--- config.mk ---
export PLATFORM = asap7
export DESIGN_NAME = gps_spi_rx
export DESIGN_NICKNAME = d
export VERILOG_FILES = /design/src/rtl/gps_spi_rx.sv
export SDC_FILE = /design/constraint.sdc
export NUM_CORES = 1
export LEC_CHECK = 0
export BUFFER_PORTS_ARGS = -buffer_cell BUFx3_ASAP7_75t_R
export CORE_MARGIN = 1.2
export CORE_UTILIZATION = 41
export CORNER = TC
export DETAILED_ROUTE_END_ITERATION = 16
export HOLD_SLACK_MARGIN = 2.0
export SLEW_MARGIN = 25
export SYNTH_ARGS = -nofsm -noshare
export SYNTH_HDL_FRONTEND = slang
export SYNTH_SLANG_ARGS = --single-unit
--- constraint.sdc ---
# times in ps, capacitances in fF
create_clock -name MCU_CLK_25_000 -period 400 [get_ports MCU_CLK_25_000]
set_clock_uncertainty 10 [all_clocks]
set_input_delay 60 -clock MCU_CLK_25_000 [delete_from_list [all_inputs] [get_ports MCU_CLK_25_000]]
set_output_delay 60 -clock MCU_CLK_25_000 [all_outputs]
set_load 10 [all_outputs]
--- src/rtl/gps_spi_rx.sv ---
// gps_spi_rx: oversampled SPI receiver for the GPS sample link.
// Recovers 4-bit sample frames, packs two samples per byte and queues the
// bytes in a small FIFO with a valid/ready consumer interface.
module gps_spi_rx #(
  parameter int unsigned FIFO_DEPTH = 4
) (
  input  logic       MCU_CLK_25_000,
  input  logic       RESET,
  input  logic       MCU_SCK,
  input  logic       MCU_SS,
  input  logic       MCU_MOSI,
  output logic [7:0] RX_DATA,
  output logic       RX_VALID,
  input  logic       RX_READY,
  output logic       OVERRUN,
  output logic       FRAME_ERR,
  input  logic       CLR_ERR
);

  localparam int unsigned AW = $clog2(FIFO_DEPTH);
  localparam int unsigned PW = AW + 1;

  typedef enum logic [1:0] {
    ST_IDLE   = 2'd0,
    ST_ACTIVE = 2'd1,
    ST_ABORT  = 2'd2
  } state_t;

  // synchronizer and edge-detect registers
  logic sck_meta, sck_sync, sck_prev;
  logic ss_meta, ss_sync, ss_prev;
  logic mosi_meta, mosi_sync;

  // guards against joining a frame that was already running at reset release
  logic [1:0] settle;
  logic       armed;

  // receive state
  state_t     state;
  logic [2:0] bit_cnt;
  logic [6:0] shift_reg;
  logic       push_req;
  logic [7:0] push_byte;

  // FIFO state
  logic [7:0]    mem [FIFO_DEPTH];
  logic [PW-1:0] wr_ptr, rd_ptr;

  logic          sck_rise, ss_fall, ss_rise;
  logic [2:0]    cnt_upd;
  logic          frame_err_set;
  logic [AW-1:0] wr_idx, rd_idx_n;
  logic          full, do_pop, do_push, overrun_set;
  logic [PW-1:0] wr_ptr_n, rd_ptr_n;

  // two-flop synchronizers plus one history stage for edge detection
  always_ff @(posedge MCU_CLK_25_000) begin
    if (RESET) begin
      sck_meta  <= 1'b0;
      sck_sync  <= 1'b0;
      sck_prev  <= 1'b0;
      ss_meta   <= 1'b1;
      ss_sync   <= 1'b1;
      ss_prev   <= 1'b1;
      mosi_meta <= 1'b0;
      mosi_sync <= 1'b0;
    end else begin
      sck_meta  <= MCU_SCK;
      sck_sync  <= sck_meta;
      sck_prev  <= sck_sync;
      ss_meta   <= MCU_SS;
      ss_sync   <= ss_meta;
      ss_prev   <= ss_sync;
      mosi_meta <= MCU_MOSI;
      mosi_sync <= mosi_meta;
    end
  end

  // arm frame start only once SS has been seen high with a flushed synchronizer
  always_ff @(posedge MCU_CLK_25_000) begin
    if (RESET) begin
      settle <= 2'd0;
      armed  <= 1'b0;
    end else begin
      if (settle != 2'd2) settle <= settle + 2'd1;
      if ((settle == 2'd2) && ss_sync) armed <= 1'b1;
    end
  end

  // edge strobes and the bit count as it will be after this cycle's shift
  always_comb begin
    sck_rise      = sck_sync & ~sck_prev;
    ss_fall       = ~ss_sync & ss_prev;
    ss_rise       = ss_sync & ~ss_prev;
    cnt_upd       = bit_cnt + 3'(sck_rise);
    frame_err_set = (state == ST_ABORT);
  end

  // receive FSM: shift bits in, hand completed bytes to the FIFO
  always_ff @(posedge MCU_CLK_25_000) begin
    if (RESET) begin
      state     <= ST_IDLE;
      bit_cnt   <= 3'd0;
      shift_reg <= 7'd0;
      push_req  <= 1'b0;
      push_byte <= 8'd0;
    end else begin
      push_req <= 1'b0;
      case (state)
        ST_IDLE: begin
          if (ss_fall && armed) state <= ST_ACTIVE;
        end
        ST_ACTIVE: begin
          if (sck_rise) begin
            shift_reg <= {shift_reg[5:0], mosi_sync};
            bit_cnt   <= cnt_upd;
            if (bit_cnt == 3'd7) begin
              push_req  <= 1'b1;
              push_byte <= {shift_reg, mosi_sync};
            end
          end
          if (ss_rise) begin
            state <= ((cnt_upd == 3'd0) || (cnt_upd == 3'd4)) ? ST_IDLE : ST_ABORT;
          end
        end
        ST_ABORT: begin
          shift_reg <= 7'd0;
          bit_cnt   <= 3'd0;
          state     <= ST_IDLE;
        end
        default: state <= ST_IDLE;
      endcase
    end
  end

  // FIFO control: a pop in the same cycle frees the slot for a push when full
  always_comb begin
    wr_idx      = wr_ptr[AW-1:0];
    full        = (wr_ptr[AW] != rd_ptr[AW]) && (wr_ptr[AW-1:0] == rd_ptr[AW-1:0]);
    do_pop      = RX_VALID & RX_READY;
    do_push     = push_req & (~full | do_pop);
    overrun_set = push_req & full & ~do_pop;
    wr_ptr_n    = wr_ptr + PW'(do_push);
    rd_ptr_n    = rd_ptr + PW'(do_pop);
    rd_idx_n    = rd_ptr_n[AW-1:0];
  end

  // FIFO storage with registered head byte and valid flag
  always_ff @(posedge MCU_CLK_25_000) begin
    if (RESET) begin
      wr_ptr   <= '0;
      rd_ptr   <= '0;
      RX_VALID <= 1'b0;
      RX_DATA  <= 8'd0;
      for (int unsigned i = 0; i < FIFO_DEPTH; i++) mem[i] <= 8'd0;
    end else begin
      if (do_push) mem[wr_idx] <= push_byte;
      wr_ptr   <= wr_ptr_n;
      rd_ptr   <= rd_ptr_n;
      RX_VALID <= (wr_ptr_n != rd_ptr_n);
      RX_DATA  <= (do_push && (wr_idx == rd_idx_n)) ? push_byte : mem[rd_idx_n];
    end
  end

  // sticky error flags; a new error event overrides a simultaneous clear
  always_ff @(posedge MCU_CLK_25_000) begin
    if (RESET) begin
      OVERRUN   <= 1'b0;
      FRAME_ERR <= 1'b0;
    end else begin
      if (CLR_ERR) begin
        OVERRUN   <= 1'b0;
        FRAME_ERR <= 1'b0;
      end
      if (overrun_set)   OVERRUN   <= 1'b1;
      if (frame_err_set) FRAME_ERR <= 1'b1;
    end
  end

endmodule

# After elaboration in Yosys (flattened, before gate mapping)
# Memory sizes are Yosys's and may differ from the RTL's. A register that Yosys moved wholly into a read port is not among the register bits.
# Index checks and enable logic that the tools add are counted.
# op_classes
addsub	4
eq_ne	12
mux	20
bitwise_logic	15
reduce_logical	14
# op_table
operator	n
$pmux 7 s2	1
$mux 1	10
$add 3x1->3	3
$mux 2	4
$mux 8	1
$ne 2x2->1 const B	4
$reduce_or 8->1	1
$and 1x1->1	7
$mux 7	1
$not 1->1	7
$eq 3x3->1 const B	2
$pmux 3 s2	1
$reduce_bool 2->1	3
$eq 2x2->1 const B	2
$pmux 2 s2	1
$reduce_and 2->1	2
$logic_and 1x1->1	3
$logic_not 3->1	1
$mux 3	1
$ne 3x3->1	1
$reduce_and 3->1	1
$reduce_or 3->1	1
$add 2x1->2 const B	1
$eq 2x1->1 const B	1
5 further kinds	5
# totals
ff_bits	41
ram_bits	32
inputBits	7
output_inout_bits	11
elab_cells	86
mem_count	1
# mem_list
memory	words	width	rd	rd_ports_with_merged_regs	write_ports	line	text
mem	4	8	1	1	4	46	logic [7:0] mem [FIFO_DEPTH];

# Logic depth before layout (Yosys ltp)
# Gate-level depths: netlist (run 1).
# logic_depth
depth_word	10
mapped_depth	8
mapped_depth_nobuf	6

# Least setup slack after synthesis (run 1)
# No wires, ideal clock.
# synth_timing
path_kind	register -> register
start	register RX_VALID
end	register RX_DATA[3], read port of mem
setup_time_ps	19.0
t_arrival_ps	267.7
t_required_ps	371.0
path_slack_ps	103.3
path_stages_with_launch	9
n_path_buf	2
synth_period_minus_slack_ps	296.7
path_cell_list	DFFHQNx1 INVx3 AND3x2 BUFx3 OAI21x1 AO21x1 OR3x1 BUFx3 OAI22x1
# synth_via
elab_chain_cells	2
# synth_lines
element	line	text
start: declaration	13	output logic RX_VALID,
start signal: assignment	160	RX_VALID <= (wr_ptr_n != rd_ptr_n);
$and 1x1->1	140	do_pop = RX_VALID & RX_READY;
$add 3x1->3	144	rd_ptr_n = rd_ptr + PW'(do_pop);
end: declaration	12	output logic [7:0] RX_DATA,
# Every way passes these cells.
# A chain may end at the register's enable or synchronous reset.

# Worst setup path after layout (run 1)
# layout_timing
start	register rd_ptr[0]
end	register RX_DATA[3], read port of mem
# layout_via
elab_chain_cells	1
# layout_lines
element	line	text
start: declaration	47	logic [PW-1:0] wr_ptr, rd_ptr;
start signal: assignment	159	rd_ptr <= rd_ptr_n;
$add 3x1->3	144	
# Every way passes these cells.

==> tab_implementation.tex, run 1 <==
\begin{tabular}{lr}
\hline
Metric & Value \\
\hline
\multicolumn{2}{l}{\textbf{Run status}} \\
Outcome & finished, final reports clean \\
\multicolumn{2}{l}{\textbf{Final layout}} \\
Total area of sequential cells & $\sim$24 um\^{}2 \\
Total area of multi-input combinational cells & between 20 and 30 um\^{}2 \\
Non-filler instance count after layout & about 470 \\
Largest register by flop count & mem \\
Max FFs per register & 32 \\
Share of layout cells above drive strength 1 & between 20\% and 30\% \\
Number of nets in the final layout & 391 \\
Utilization of the core after routing & 45.4\% \\
Most frequent cells in the layout & DFFHQNx1\_ASAP7\_75t\_R (81), OR3x1\_ASAP7\_75t\_R (41), INVx1\_ASAP7\_75t\_R (30), OA21x2\_ASAP7\_75t\_R (29), OAI21x1\_ASAP7\_75t\_R (27) \\
\# diodes & 0 \\
Registers with the most flip-flops & mem (32), RX\_DATA (8), push\_byte (8) \\
Most common cell after layout, fill and taps aside & DFFHQNx1\_ASAP7\_75t\_R \\
Signed area change from the synthesized netlist to the final layout & 6.85\% \\
Number of filler cells placed in the layout & between 600 and 700 \\
\multicolumn{2}{l}{\textbf{CTS}} \\
TritonCTS sink count & just over 80 \\
Clock Tree Buf Depth & 2 \\
TritonCTS clock tree & done \\
Number of buffers inserted during clock tree synthesis & 9 \\
Root buffer selected by CTS & BUFx4\_ASAP7\_75t\_R \\
CTS clk-pin slew, worst paths & about 26 ps \\
Number of H-tree levels & 3 \\
Clock insertion delay at the later pin of the skew report & 65 ps \\
\multicolumn{2}{l}{\textbf{Timing}} \\
Total count of max-transition violations in the final report & 0 \\
Fmax & 2890 MHz \\
Transition time of the tightest slew-check pin & around 140 ps \\
Finish-stage setup viols & 0 \\
Final-report hold violation count & 0 \\
Worst rel slew slack & approximately 55\% \\
Tcrit/Tclk final & 86.5\% \\
Unrepaired setup endpoints after global routing & false \\
Setup TNS & 0 ps \\
Final critical-path setup slack & roughly 54 ps \\
Final critical path time including I/O delays and setup & 346 ps \\
\multicolumn{2}{l}{\textbf{Floorplan}} \\
Overall die area & roughly 190 um\^{}2 \\
Vertical extent of the die & between 10 and 15 um \\
Placement row count & just over 40 \\
Number of ports placed on the die boundary & 18 \\
Core Footprint & around 130 um\^{}2 \\
Initial standard-cell utilization of the core & approximately 43\% \\
Die outline width & around 14 um \\
\multicolumn{2}{l}{\textbf{Placement}} \\
Total half-perimeter wirelength after legalization and detailed placement & about 600 um \\
Setup slack after placement & about 62 ps \\
Count of placed standard cells including taps & around 450 \\
IO Port Bufs & 17 \\
Placer Congestion & 0.531 \\
\multicolumn{2}{l}{\textbf{Global route}} \\
Largest net degree at the start of global routing & 32 \\
Via count of the first global-routing pass & about 3,000 \\
Global-route usage over all layers & 5.90\% \\
First-pass GRT wire length & around 1400 um \\
Total gr overflow & 0 \\
\multicolumn{2}{l}{\textbf{Yosys}} \\
Post-synthesis average cell area & $\sim$0.14 um\^{}2 \\
Post-synth net total & about 390 \\
Sequential share of the synthesized area & roughly 44\% \\
Synth Register Bits & 81 \\
Number of warning messages in the yosys log & 1 \\
Post-synth cell types & 30 \\
Number of standard cells after synthesis & about 380 \\
Cell area after technology mapping & about 53 um\^{}2 \\
\multicolumn{2}{l}{\textbf{Critical path}} \\
Critical register-to-register path startpoint & rd\_ptr[0] \\
Arrival time worst endpoint & roughly 390 ps \\
FF-to-FF setup slack & between 50 and 60 ps \\
CP max stage delay & around 67 ps \\
Crit. End Element & register \\
Worst reg-to-reg path cell count & 7 \\
Highest net fanout along the worst path & 16 \\
WS Path Type & reg -> reg \\
CP Data Required Time & $\sim$440 ps \\
Crit-path leading delay family & simple AND/OR/NAND/NOR gates \\
FF-to-FF End & RX\_DATA[3] \\
Type of element launching the critical path & register \\
CP Cell Sequence & INVx1 -> AND3x2 -> BUFx3 -> OAI21x1 -> AO21x1 -> OR3x1 -> OAI22x1 \\
Critical Path Slowest Stage Cell & DFFHQNx1\_ASAP7\_75t\_R \\
Count of buffering cells on the critical path with inverters included & 2 \\
CP Depth & 7 \\
\multicolumn{2}{l}{\textbf{Drt}} \\
Routed vias & 3,181 \\
Antenna violation net count after detailed routing & 0 \\
Number of design rule violations left after detail routing & 0 \\
DRT iter0 DRCs & 79 \\
Number of iterations in the first detailed-routing pass & 3 \\
Routed length on M2 & 384 um \\
Routed len/inst & 1.84 um \\
Final WL & roughly 870 um \\
Via/cell ratio & 6.75 \\
Routed length on M4 & about 45 um \\
Routed length on M3 & just over 400 um \\
\multicolumn{2}{l}{\textbf{Min path}} \\
Hold EP & OVERRUN \\
Hold Path Class & in -> reg \\
HP Start & CLR\_ERR \\
WHS Path Cells & 3 \\
\multicolumn{2}{l}{\textbf{Power}} \\
Cell leakage power & $\sim$54 nW \\
Pwr Total & 0.000415 W \\
Worst IR drop on VDD & approximately 2.0 mV \\
Power density over the cells & 7280 mW/mm\^{}2 \\
\multicolumn{2}{l}{\textbf{Flow run}} \\
Number of violations of the max-capacitance limit & 0 \\
\hline
\end{tabular}
## synthesized netlist by cell type
cell type | number | area share [%]
AND2x2_ASAP7_75t_R | 7 | 1.1
AND3x1_ASAP7_75t_R | 2 | 0.33
AND3x2_ASAP7_75t_R | 1 | 0.19
AND4x1_ASAP7_75t_R | 6 | 1.1
AO21x1_ASAP7_75t_R | 5 | 0.82
AOI211x1_ASAP7_75t_R | 10 | 3.3
AOI21x1_ASAP7_75t_R | 20 | 4.4
BUFx12f_ASAP7_75t_R | 1 | 0.49
BUFx2_ASAP7_75t_R | 22 | 3.0
BUFx3_ASAP7_75t_R | 7 | 1.1
BUFx6f_ASAP7_75t_R | 2 | 0.55
DFFHQNx1_ASAP7_75t_R | 81 | 44
INVx1_ASAP7_75t_R | 30 | 2.5
INVx2_ASAP7_75t_R | 2 | 0.22
INVx3_ASAP7_75t_R | 1 | 0.14
NAND2x1_ASAP7_75t_R | 17 | 2.8
NOR2x1_ASAP7_75t_R | 18 | 2.9
OA211x2_ASAP7_75t_R | 12 | 2.6
OA21x2_ASAP7_75t_R | 29 | 5.5
OA22x2_ASAP7_75t_R | 1 | 0.27
OAI21x1_ASAP7_75t_R | 27 | 5.9
OAI22x1_ASAP7_75t_R | 16 | 4.4
OR2x2_ASAP7_75t_R | 3 | 0.49
OR2x6_ASAP7_75t_R | 1 | 0.33
OR3x1_ASAP7_75t_R | 41 | 6.7
OR4x1_ASAP7_75t_R | 5 | 0.96
OR4x2_ASAP7_75t_R | 1 | 0.22
XNOR2x1_ASAP7_75t_R | 1 | 0.33
XNOR2x2_ASAP7_75t_R | 6 | 1.8
XOR2x2_ASAP7_75t_R | 4 | 1.2
## worst max-delay path by stage
| stage | from | slack, ps | to |
|---|---|---|---|
| 5_1_grt | rd_ptr[0] | 39 | RX_DATA[5] |
| 3_3_place_gp | rd_ptr[0] | 65 | RX_DATA[3] |
| 3_5_place_dp | rd_ptr[0] | 62 | RX_DATA[3] |
| 2_1_floorplan | RX_VALID | 103 | RX_DATA[3] |
| 4_1_cts | rd_ptr[0] | 56 | RX_DATA[3] |
| 6_report | rd_ptr[0] | 54 | RX_DATA[3] |
## through the flow
stage               hold slack (ps)  cell area (um^2)
floorplan                      35.7              53.4
finish                         8.42              57.1
CTS                            6.20              57.1
global route                   4.22              57.1
global placement               35.9              55.0
detailed placement             36.7              55.0
## worst register-to-register path, stage delays in order (launching register included)
cell and delay, ps:
DFFHQNx1_ASAP7_75t_R 67, INVx1_ASAP7_75t_R 22, AND3x2_ASAP7_75t_R 58, BUFx3_ASAP7_75t_R 41, OAI21x1_ASAP7_75t_R 12, AO21x1_ASAP7_75t_R 27
OR3x1_ASAP7_75t_R 66, OAI22x1_ASAP7_75t_R 28
## power by group
group | total [W] | switching [W] | internal [W] | leakage, nW
sequential | 0.000244 | 0.00000213 | 0.000241 | 17.8
combinational | 0.0000136 | 0.00000774 | 0.00000578 | 33.7
clock | 0.000158 | 0.0000878 | 0.0000701 | 2.27
## logic make-up (layout without fill, tap and decap cells)
kind of cell	after synthesis	in the layout	synth area share [%]
XOR/XNOR	11	11	3.33
buffers and inverters	65	75	8.00
AND/OR/NAND/NOR	102	102	17.3
AO/OA/AOI/OAI	120	120	27.2
flip-flops	81	81	44.2
## timing repair
action / 4_1_cts / 5_1_grt
hold buffers: 3 / 0
resized for setup: 0 / 0
hold endpoints to repair: 3 / 0
setup buffers: 0 / 0
## layer usage
layer	global-route usage (%)	up-vias	share of wire, %
M2	13.4	1749	44
M1	-	1310	-
M6	0	0	0
M5	1.95	0	2.5
M4	2.36	21	5.2
M3	11.2	101	48
M7	0	-	0
## final cells by class
cell class | instances | share of cell area (%)
timing repair buffer | 26 | 3.91
sequential | 81 | 41.4
tap | 82 | 4.19
multi-input combinational | 233 | 44.7
inverter | 33 | 2.63
clock buffer | 12 | 2.45
clock inverter | 4 | 0.716
(Power assumes the default switching activity.)
==> run 2, diff against run 1 <==
--- a/config.mk
+++ b/config.mk
@@ -7,10 +7,11 @@
 export LEC_CHECK = 0
 export BUFFER_PORTS_ARGS = -buffer_cell BUFx3_ASAP7_75t_R
 export CORE_MARGIN = 1.2
-export CORE_UTILIZATION = 41
+export CORE_UTILIZATION = 55
 export CORNER = TC
 export DETAILED_ROUTE_END_ITERATION = 16
 export HOLD_SLACK_MARGIN = 2.0
+export PLACE_DENSITY = 0.75
 export SLEW_MARGIN = 25
 export SYNTH_ARGS = -nofsm -noshare
 export SYNTH_HDL_FRONTEND = slang
==> run 2 against run 1 <==
Effect of this change:
- highest routed layer unchanged
- sequential power about the same
- sequential cell count unchanged
- first-iteration DRC count up 59%
- non-clock buffer count up 4
- sequential share of layout area up 0.12 points
- count of clock-buffer cells in the layout down 3
- critical path type unchanged
- worst hold slack better by 2.2 ps
- core utilization up 16 points
- power down 6.1%
==> tab_implementation.tex, run 2 (synthesis gave the netlist of run 1 again) <==
\begin{tabular}{lr}
\hline
Metric & Value \\
\hline
\multicolumn{2}{l}{\textbf{Critical path}} \\
Highest net fanout along the worst path & 16 (unchanged) \\
Crit. End Element & register \\
WS Path Type & reg -> reg \\
CP Data Required Time & 442 ps (+2 ps) \\
Start point of the critical path & rd\_ptr[0] \\
Type of element launching the critical path & register \\
Arrival time worst endpoint & 385 ps (about the same) \\
Critical register-to-register path startpoint & rd\_ptr[0] \\
\multicolumn{2}{l}{\textbf{Drt}} \\
Via/cell ratio & 7.07 (+4.7\%) \\
Routed len/inst & 1.74 um (-5.6\%) \\
Number of design rule violations left after detail routing & 0 (unchanged) \\
DRT iter0 DRCs & 126 (+59\%) \\
Number of iterations in the first detailed-routing pass & 3 (unchanged) \\
Antenna violation net count after detailed routing & 0 (unchanged) \\
Routed vias & 3,274 (+2.9\%) \\
Final WL & 804 um (-7.2\%) \\
\multicolumn{2}{l}{\textbf{Final layout}} \\
Total area of multi-input combinational cells & 25.5 um\^{}2 (unchanged) \\
Signed area change from the synthesized netlist to the final layout & 6.55\% \\
Largest register by flop count & mem \\
Max FFs per register & 32 (unchanged) \\
\# diodes & 0 (unchanged) \\
Most common cell after layout, fill and taps aside & DFFHQNx1\_ASAP7\_75t\_R \\
Utilization of the core after routing & 61.6\% (+16 points) \\
Number of filler cells placed in the layout & 452 (-28\%) \\
Share of layout cells above drive strength 1 & 29.0\% (+0.73 points) \\
Number of nets in the final layout & 395 (+1.0\%) \\
Most frequent cells in the layout & DFFHQNx1\_ASAP7\_75t\_R (81), OR3x1\_ASAP7\_75t\_R (41), INVx1\_ASAP7\_75t\_R (30), OA21x2\_ASAP7\_75t\_R (29), OAI21x1\_ASAP7\_75t\_R (27) \\
Registers with the most flip-flops & mem (32), RX\_DATA (8), push\_byte (8) \\
Fin area & 56.9 um\^{}2 (-0.28\%) \\
Total area of sequential cells & 23.6 um\^{}2 (unchanged) \\
\multicolumn{2}{l}{\textbf{Global route}} \\
First-pass GRT wire length & 1360 um (-6.1\%) \\
Global-route usage over all layers & 6.88\% (+0.99 points) \\
Largest net degree at the start of global routing & 51 (+59\%) \\
Total gr overflow & 0 (unchanged) \\
Via count of the first global-routing pass & 2,928 (-3.8\%) \\
\multicolumn{2}{l}{\textbf{Flow run}} \\
Number of violations of the max-capacitance limit & 0 (unchanged) \\
\multicolumn{2}{l}{\textbf{Power}} \\
Cell leakage power & 53.6 nW (-0.30\%) \\
Power density over the cells & 6850 mW/mm\^{}2 (-5.8\%) \\
Pwr Total & 0.000390 W (-6.1\%) \\
Worst IR drop on VDD & 2.19 mV (+7.8\%) \\
\multicolumn{2}{l}{\textbf{Timing}} \\
Total count of max-transition violations in the final report & 0 (unchanged) \\
Setup TNS & 0 ps (unchanged) \\
Final critical-path setup slack & 56.8 ps (+2.77 ps) \\
Tcrit/Tclk final & 85.8\% (-0.69 points) \\
Final critical path time including I/O delays and setup & 343 ps (-2.77 ps) \\
Worst rel slew slack & 54.1\% (-0.74 points) \\
Fmax & 2910 MHz (+0.81\%) \\
Unrepaired setup endpoints after global routing & false \\
Finish-stage setup viols & 0 (unchanged) \\
Transition time of the tightest slew-check pin & 147 ps (+2.36 ps) \\
Final-report hold violation count & 0 (unchanged) \\
\multicolumn{2}{l}{\textbf{Placement}} \\
Total half-perimeter wirelength after legalization and detailed placement & 559 um (-6.5\%) \\
Placed Area & 54.8 um\^{}2 (-0.37\%) \\
IO Port Bufs & 17 (unchanged) \\
Placer Congestion & 0.544 (+2.4\%) \\
Setup slack after placement & 70.9 ps (+8.72 ps) \\
\multicolumn{2}{l}{\textbf{CTS}} \\
CTS clk-pin slew, worst paths & 49 ps (+23 ps) \\
Number of buffers inserted during clock tree synthesis & 9 (unchanged) \\
TritonCTS clock tree & done \\
Root buffer selected by CTS & BUFx2\_ASAP7\_75t\_R \\
Clock Tree Buf Depth & 2 (unchanged) \\
Clock insertion delay at the later pin of the skew report & 70 ps (+4 ps) \\
TritonCTS sink count & 81 (unchanged) \\
Post-CTS setup buffer count & 0 (unchanged) \\
Number of H-tree levels & 3 (unchanged) \\
\multicolumn{2}{l}{\textbf{Min path}} \\
HP Start & MCU\_SS \\
Hold Path Class & in -> reg \\
\multicolumn{2}{l}{\textbf{Floorplan}} \\
Die outline width & 12.3 um (-11\%) \\
Vertical extent of the die & 12.3 um (-11\%) \\
Overall die area & 150 um\^{}2 (-21\%) \\
Number of ports placed on the die boundary & 18 (unchanged) \\
Initial standard-cell utilization of the core & 57.8\% (+15 points) \\
Core Footprint & 92.4 um\^{}2 (-26\%) \\
Placement row count & 35 (-15\%) \\
\multicolumn{2}{l}{\textbf{Run status}} \\
Outcome & finished, final reports clean \\
\hline
\end{tabular}
[run 2: per-layer routing]
layer	part of all wire [%]	wire length, um	GRT usage, %	up-vias
M4	6.6	53	1.70	23
M1	-	-	-	1319
M3	48	384	12.7	142
M2	43	346	16.8	1790
M7	0	0	0	-
M6	0	0	0	0
M5	2.5	20	2.44	0
[run 2: through the flow]
step                      cells  hold slack (ps)
final                       463             10.6
after floorplan             379             35.7
after global placement      441             35.8
after CTS                   461             4.76
after global routing        463             3.67
after detailed placement    441             35.9
[run 2: final timing paths]
check / slack, ps / end / depth (start not counted)
hold reg to reg: 34 / ss_sync / 1
setup / recovery: 57 / RX_DATA[3] / 6
hold / removal: 11 / ss_meta / 3
setup reg to reg: 57 / RX_DATA[3] / 6
[run 2: repair_timing]
| item | in CTS | in global routing |
|---|---|---|
| endpoints found under the hold margin | 5 | 2 |
| hold buffers | 4 | 2 |
| resized for setup | 0 | 0 |
[run 2: layout make-up]
type	instances	share of cell area [%]
clock buffer	9	1.15
clock inverter	7	1.72
inverter	33	2.64
multi-input combinational	233	44.8
sequential	81	41.5
tap	70	3.59
timing repair buffer	30	4.56
[run 2: worst max-delay path: stages, from the launching register on]
cell                  delay [ps]
DFFHQNx1_ASAP7_75t_R          73
INVx1_ASAP7_75t_R             22
AND3x2_ASAP7_75t_R            59
XOR2x2_ASAP7_75t_R            38
AO21x1_ASAP7_75t_R            27
OR3x1_ASAP7_75t_R             65
OAI22x1_ASAP7_75t_R           26
[run 2: power by group]
group | switching [W] | internal, W
sequential | 0.00000218 | 0.000241
combinational | 0.00000784 | 0.00000633
clock | 0.0000979 | 0.0000349
==> run 3, diff against run 2 <==
==> constraint.sdc (replaced) <==
# times in ps, capacitances in fF
create_clock -name MCU_CLK_25_000 -period 410 [get_ports MCU_CLK_25_000]
set_clock_uncertainty 10 [all_clocks]
set_input_delay 61.5 -clock MCU_CLK_25_000 [delete_from_list [all_inputs] [get_ports MCU_CLK_25_000]]
set_output_delay 61.5 -clock MCU_CLK_25_000 [all_outputs]
set_load 10 [all_outputs]
==> run 3 against run 2 <==
Effect of this change:
- die area stayed put
- sequential cell count stayed put
- sequential share of layout area is 0.22 points lower
- maximum frequency is 2.8% lower
- non-clock buffer count is 3 lower
- core utilization is 0.33 points higher
- critical endpoint unchanged
- highest routed layer unchanged
==> tab_implementation.tex, run 3 (synthesis gave the netlist of run 1 again) <==
\begin{tabular}{lr}
\hline
Metric & Value \\
\hline
\multicolumn{2}{l}{\textbf{Run status}} \\
Outcome & finished, final reports clean \\
\multicolumn{2}{l}{\textbf{CTS}} \\
Root buffer selected by CTS & BUFx2\_ASAP7\_75t\_R \\
TritonCTS clock tree & done \\
CTS clk-pin slew, worst paths & 48 ps (about the same) \\
CTS Hold Bufs & 4 (unchanged) \\
Post-CTS setup buffer count & 0 (unchanged) \\
Number of buffers inserted during clock tree synthesis & 9 (unchanged) \\
Clock insertion delay at the later pin of the skew report & 70 ps (about the same) \\
Clock Tree Buf Depth & 2 (unchanged) \\
Post-cts resize count & 0 (unchanged) \\
Number of H-tree levels & 3 (unchanged) \\
TritonCTS sink count & 81 (unchanged) \\
\multicolumn{2}{l}{\textbf{Critical path}} \\
FF-to-FF setup slack & 57 ps (about the same) \\
Start point of the critical path & rd\_ptr[0] \\
CP Cell Sequence & INVx1 -> AND3x2 -> XOR2x2 -> AO21x1 -> OR3x1 -> OAI22x1 \\
FF-to-FF End & RX\_DATA[3] \\
Critical register-to-register path startpoint & rd\_ptr[0] \\
Crit-path leading delay family & simple AND/OR/NAND/NOR gates \\
Type of element launching the critical path & register \\
CP Data Required Time & 452 ps (+10 ps) \\
Highest net fanout along the worst path & 24 (+8) \\
Crit. End Element & register \\
Arrival time worst endpoint & 395 ps (+9 ps) \\
Worst reg-to-reg path cell count & 6 (unchanged) \\
Critical Path Slowest Stage Cell & DFFHQNx1\_ASAP7\_75t\_R \\
CP max stage delay & 72 ps (about the same) \\
WS Path Type & reg -> reg \\
Count of buffering cells on the critical path with inverters included & 1 (unchanged) \\
\multicolumn{2}{l}{\textbf{Final layout}} \\
Number of filler cells placed in the layout & 480 (+6.2\%) \\
\# diodes & 0 (unchanged) \\
Number of nets in the final layout & 392 (-0.76\%) \\
Max FFs per register & 32 (unchanged) \\
Share of layout cells above drive strength 1 & 28.5\% (-0.55 points) \\
Non-filler instance count after layout & 460 (-0.65\%) \\
Utilization of the core after routing & 61.9\% (+0.33 points) \\
Signed area change from the synthesized netlist to the final layout & 7.13\% \\
Registers with the most flip-flops & mem (32), RX\_DATA (8), push\_byte (8) \\
Most frequent cells in the layout & DFFHQNx1\_ASAP7\_75t\_R (81), OR3x1\_ASAP7\_75t\_R (41), INVx1\_ASAP7\_75t\_R (30), OA21x2\_ASAP7\_75t\_R (29), OAI21x1\_ASAP7\_75t\_R (27) \\
Largest register by flop count & mem \\
Most common cell after layout, fill and taps aside & DFFHQNx1\_ASAP7\_75t\_R \\
\multicolumn{2}{l}{\textbf{Global route}} \\
Largest net degree at the start of global routing & 51 (unchanged) \\
First-pass GRT wire length & 1400 um (+2.6\%) \\
GR Util M2 & 16.3\% (-0.52 points) \\
Via count of the first global-routing pass & 3,118 (+6.5\%) \\
Global routing M4 resource utilization & 2.10\% (+0.40 points) \\
Total gr overflow & 0 (unchanged) \\
GR Layer Usage M3 & 13.7\% (+0.99 points) \\
Most Crowded Layer GR & M2 \\
Global-route usage over all layers & 7.03\% (+0.15 points) \\
\multicolumn{2}{l}{\textbf{Timing}} \\
Final-report hold violation count & 0 (unchanged) \\
Final critical path time including I/O delays and setup & 353 ps (+9.85 ps) \\
Transition time of the tightest slew-check pin & 164 ps (+17.1 ps) \\
Tcrit/Tclk final & 86.1\% (+0.31 points) \\
Unrepaired setup endpoints after global routing & false \\
Total count of max-transition violations in the final report & 0 (unchanged) \\
Setup TNS & 0 ps (unchanged) \\
Finish-stage setup viols & 0 (unchanged) \\
Fmax & 2830 MHz (-2.8\%) \\
Worst rel slew slack & 48.8\% (-5.3 points) \\
\multicolumn{2}{l}{\textbf{Floorplan}} \\
Initial standard-cell utilization of the core & 57.8\% (unchanged) \\
Core Footprint & 92.4 um\^{}2 (unchanged) \\
Placement row count & 35 (unchanged) \\
Vertical extent of the die & 12.3 um (unchanged) \\
Die outline width & 12.3 um (unchanged) \\
Number of ports placed on the die boundary & 18 (unchanged) \\
Overall die area & 150 um\^{}2 (unchanged) \\
\multicolumn{2}{l}{\textbf{Placement}} \\
IO Port Bufs & 17 (unchanged) \\
Placer Congestion & 0.547 (+0.57\%) \\
Total half-perimeter wirelength after legalization and detailed placement & 556 um (-0.57\%) \\
Count of placed standard cells including taps & 440 (-0.23\%) \\
\multicolumn{2}{l}{\textbf{Min path}} \\
HP Start & MCU\_MOSI \\
Hold Path Class & in -> reg \\
WHS Path Cells & 3 (unchanged) \\
Hold EP & mosi\_meta \\
\multicolumn{2}{l}{\textbf{Drt}} \\
Routed len/inst & 1.76 um (+1.4\%) \\
Number of design rule violations left after detail routing & 0 (unchanged) \\
Number of iterations in the first detailed-routing pass & 4 (+1) \\
DRT iter0 DRCs & 99 (-21\%) \\
Via/cell ratio & 7.07 (about the same) \\
Routed vias & 3,253 (-0.64\%) \\
Final WL & 810 um (+0.75\%) \\
Antenna violation net count after detailed routing & 0 (unchanged) \\
\multicolumn{2}{l}{\textbf{Power}} \\
Power density over the cells & 7250 mW/mm\^{}2 (+5.8\%) \\
Worst IR drop on VDD & 2.22 mV (+1.5\%) \\
Cell leakage power & 54.2 nW (+1.1\%) \\
\multicolumn{2}{l}{\textbf{Flow run}} \\
Number of violations of the max-capacitance limit & 0 (unchanged) \\
\hline
\end{tabular}
-- run 3: tightest hold or removal path: stages --
cell                delay [ps]
BUFx2_ASAP7_75t_R           15
BUFx3_ASAP7_75t_R           16
AND2x2_ASAP7_75t_R          17
-- run 3: worst max-delay path by stage --
stage	to	slack [ps]	depth (start not counted)
finish	RX_DATA[3]	57	6
global route	RX_DATA[7]	46	6
CTS	RX_DATA[3]	58	6
detailed placement	RX_DATA[3]	69	6
global placement	RX_DATA[3]	70	6
floorplan	RX_DATA[3]	113	8
-- run 3: where the power goes --
group / leakage [nW] / internal [W] / total (W) / switching [W]
clock network: 2.53 / 0.0000738 / 0.000164 / 0.0000902
logic: 33.9 / 0.00000593 / 0.0000134 / 0.00000746
registers: 17.8 / 0.000235 / 0.000237 / 0.00000214
-- run 3: layout make-up --
class	instances	area (um^2)	share of cell area [%]
multi-input combinational	233	25.5	44.6
sequential	81	23.6	41.3
timing repair buffer	27	2.36	4.13
tap	70	2.04	3.57
clock buffer	12	1.50	2.63
inverter	33	1.50	2.63
clock inverter	4	0.671	1.17
-- run 3: per-layer routing --
metal,vias up,routed length (um)
M6,0,0
M1,1313,-
M3,118,392
M5,0,20
M2,1804,341
M7,-,0
M4,18,55
-- run 3: metrics by stage --
step / cell area [um^2] / hold WS, ps / setup WS [ps] / power (W)
floorplan: 53.4 / 35.7 / 113 / 0.000258
finish: 57.2 / 6.93 / 57.0 / 0.000414
detailed placement: 54.7 / 36.1 / 68.8 / 0.000261
global route: 57.2 / 2.14 / 46.0 / 0.000423
global placement: 54.7 / 35.9 / 70.5 / 0.000261
CTS: 57.2 / 6.54 / 58.5 / 0.000417
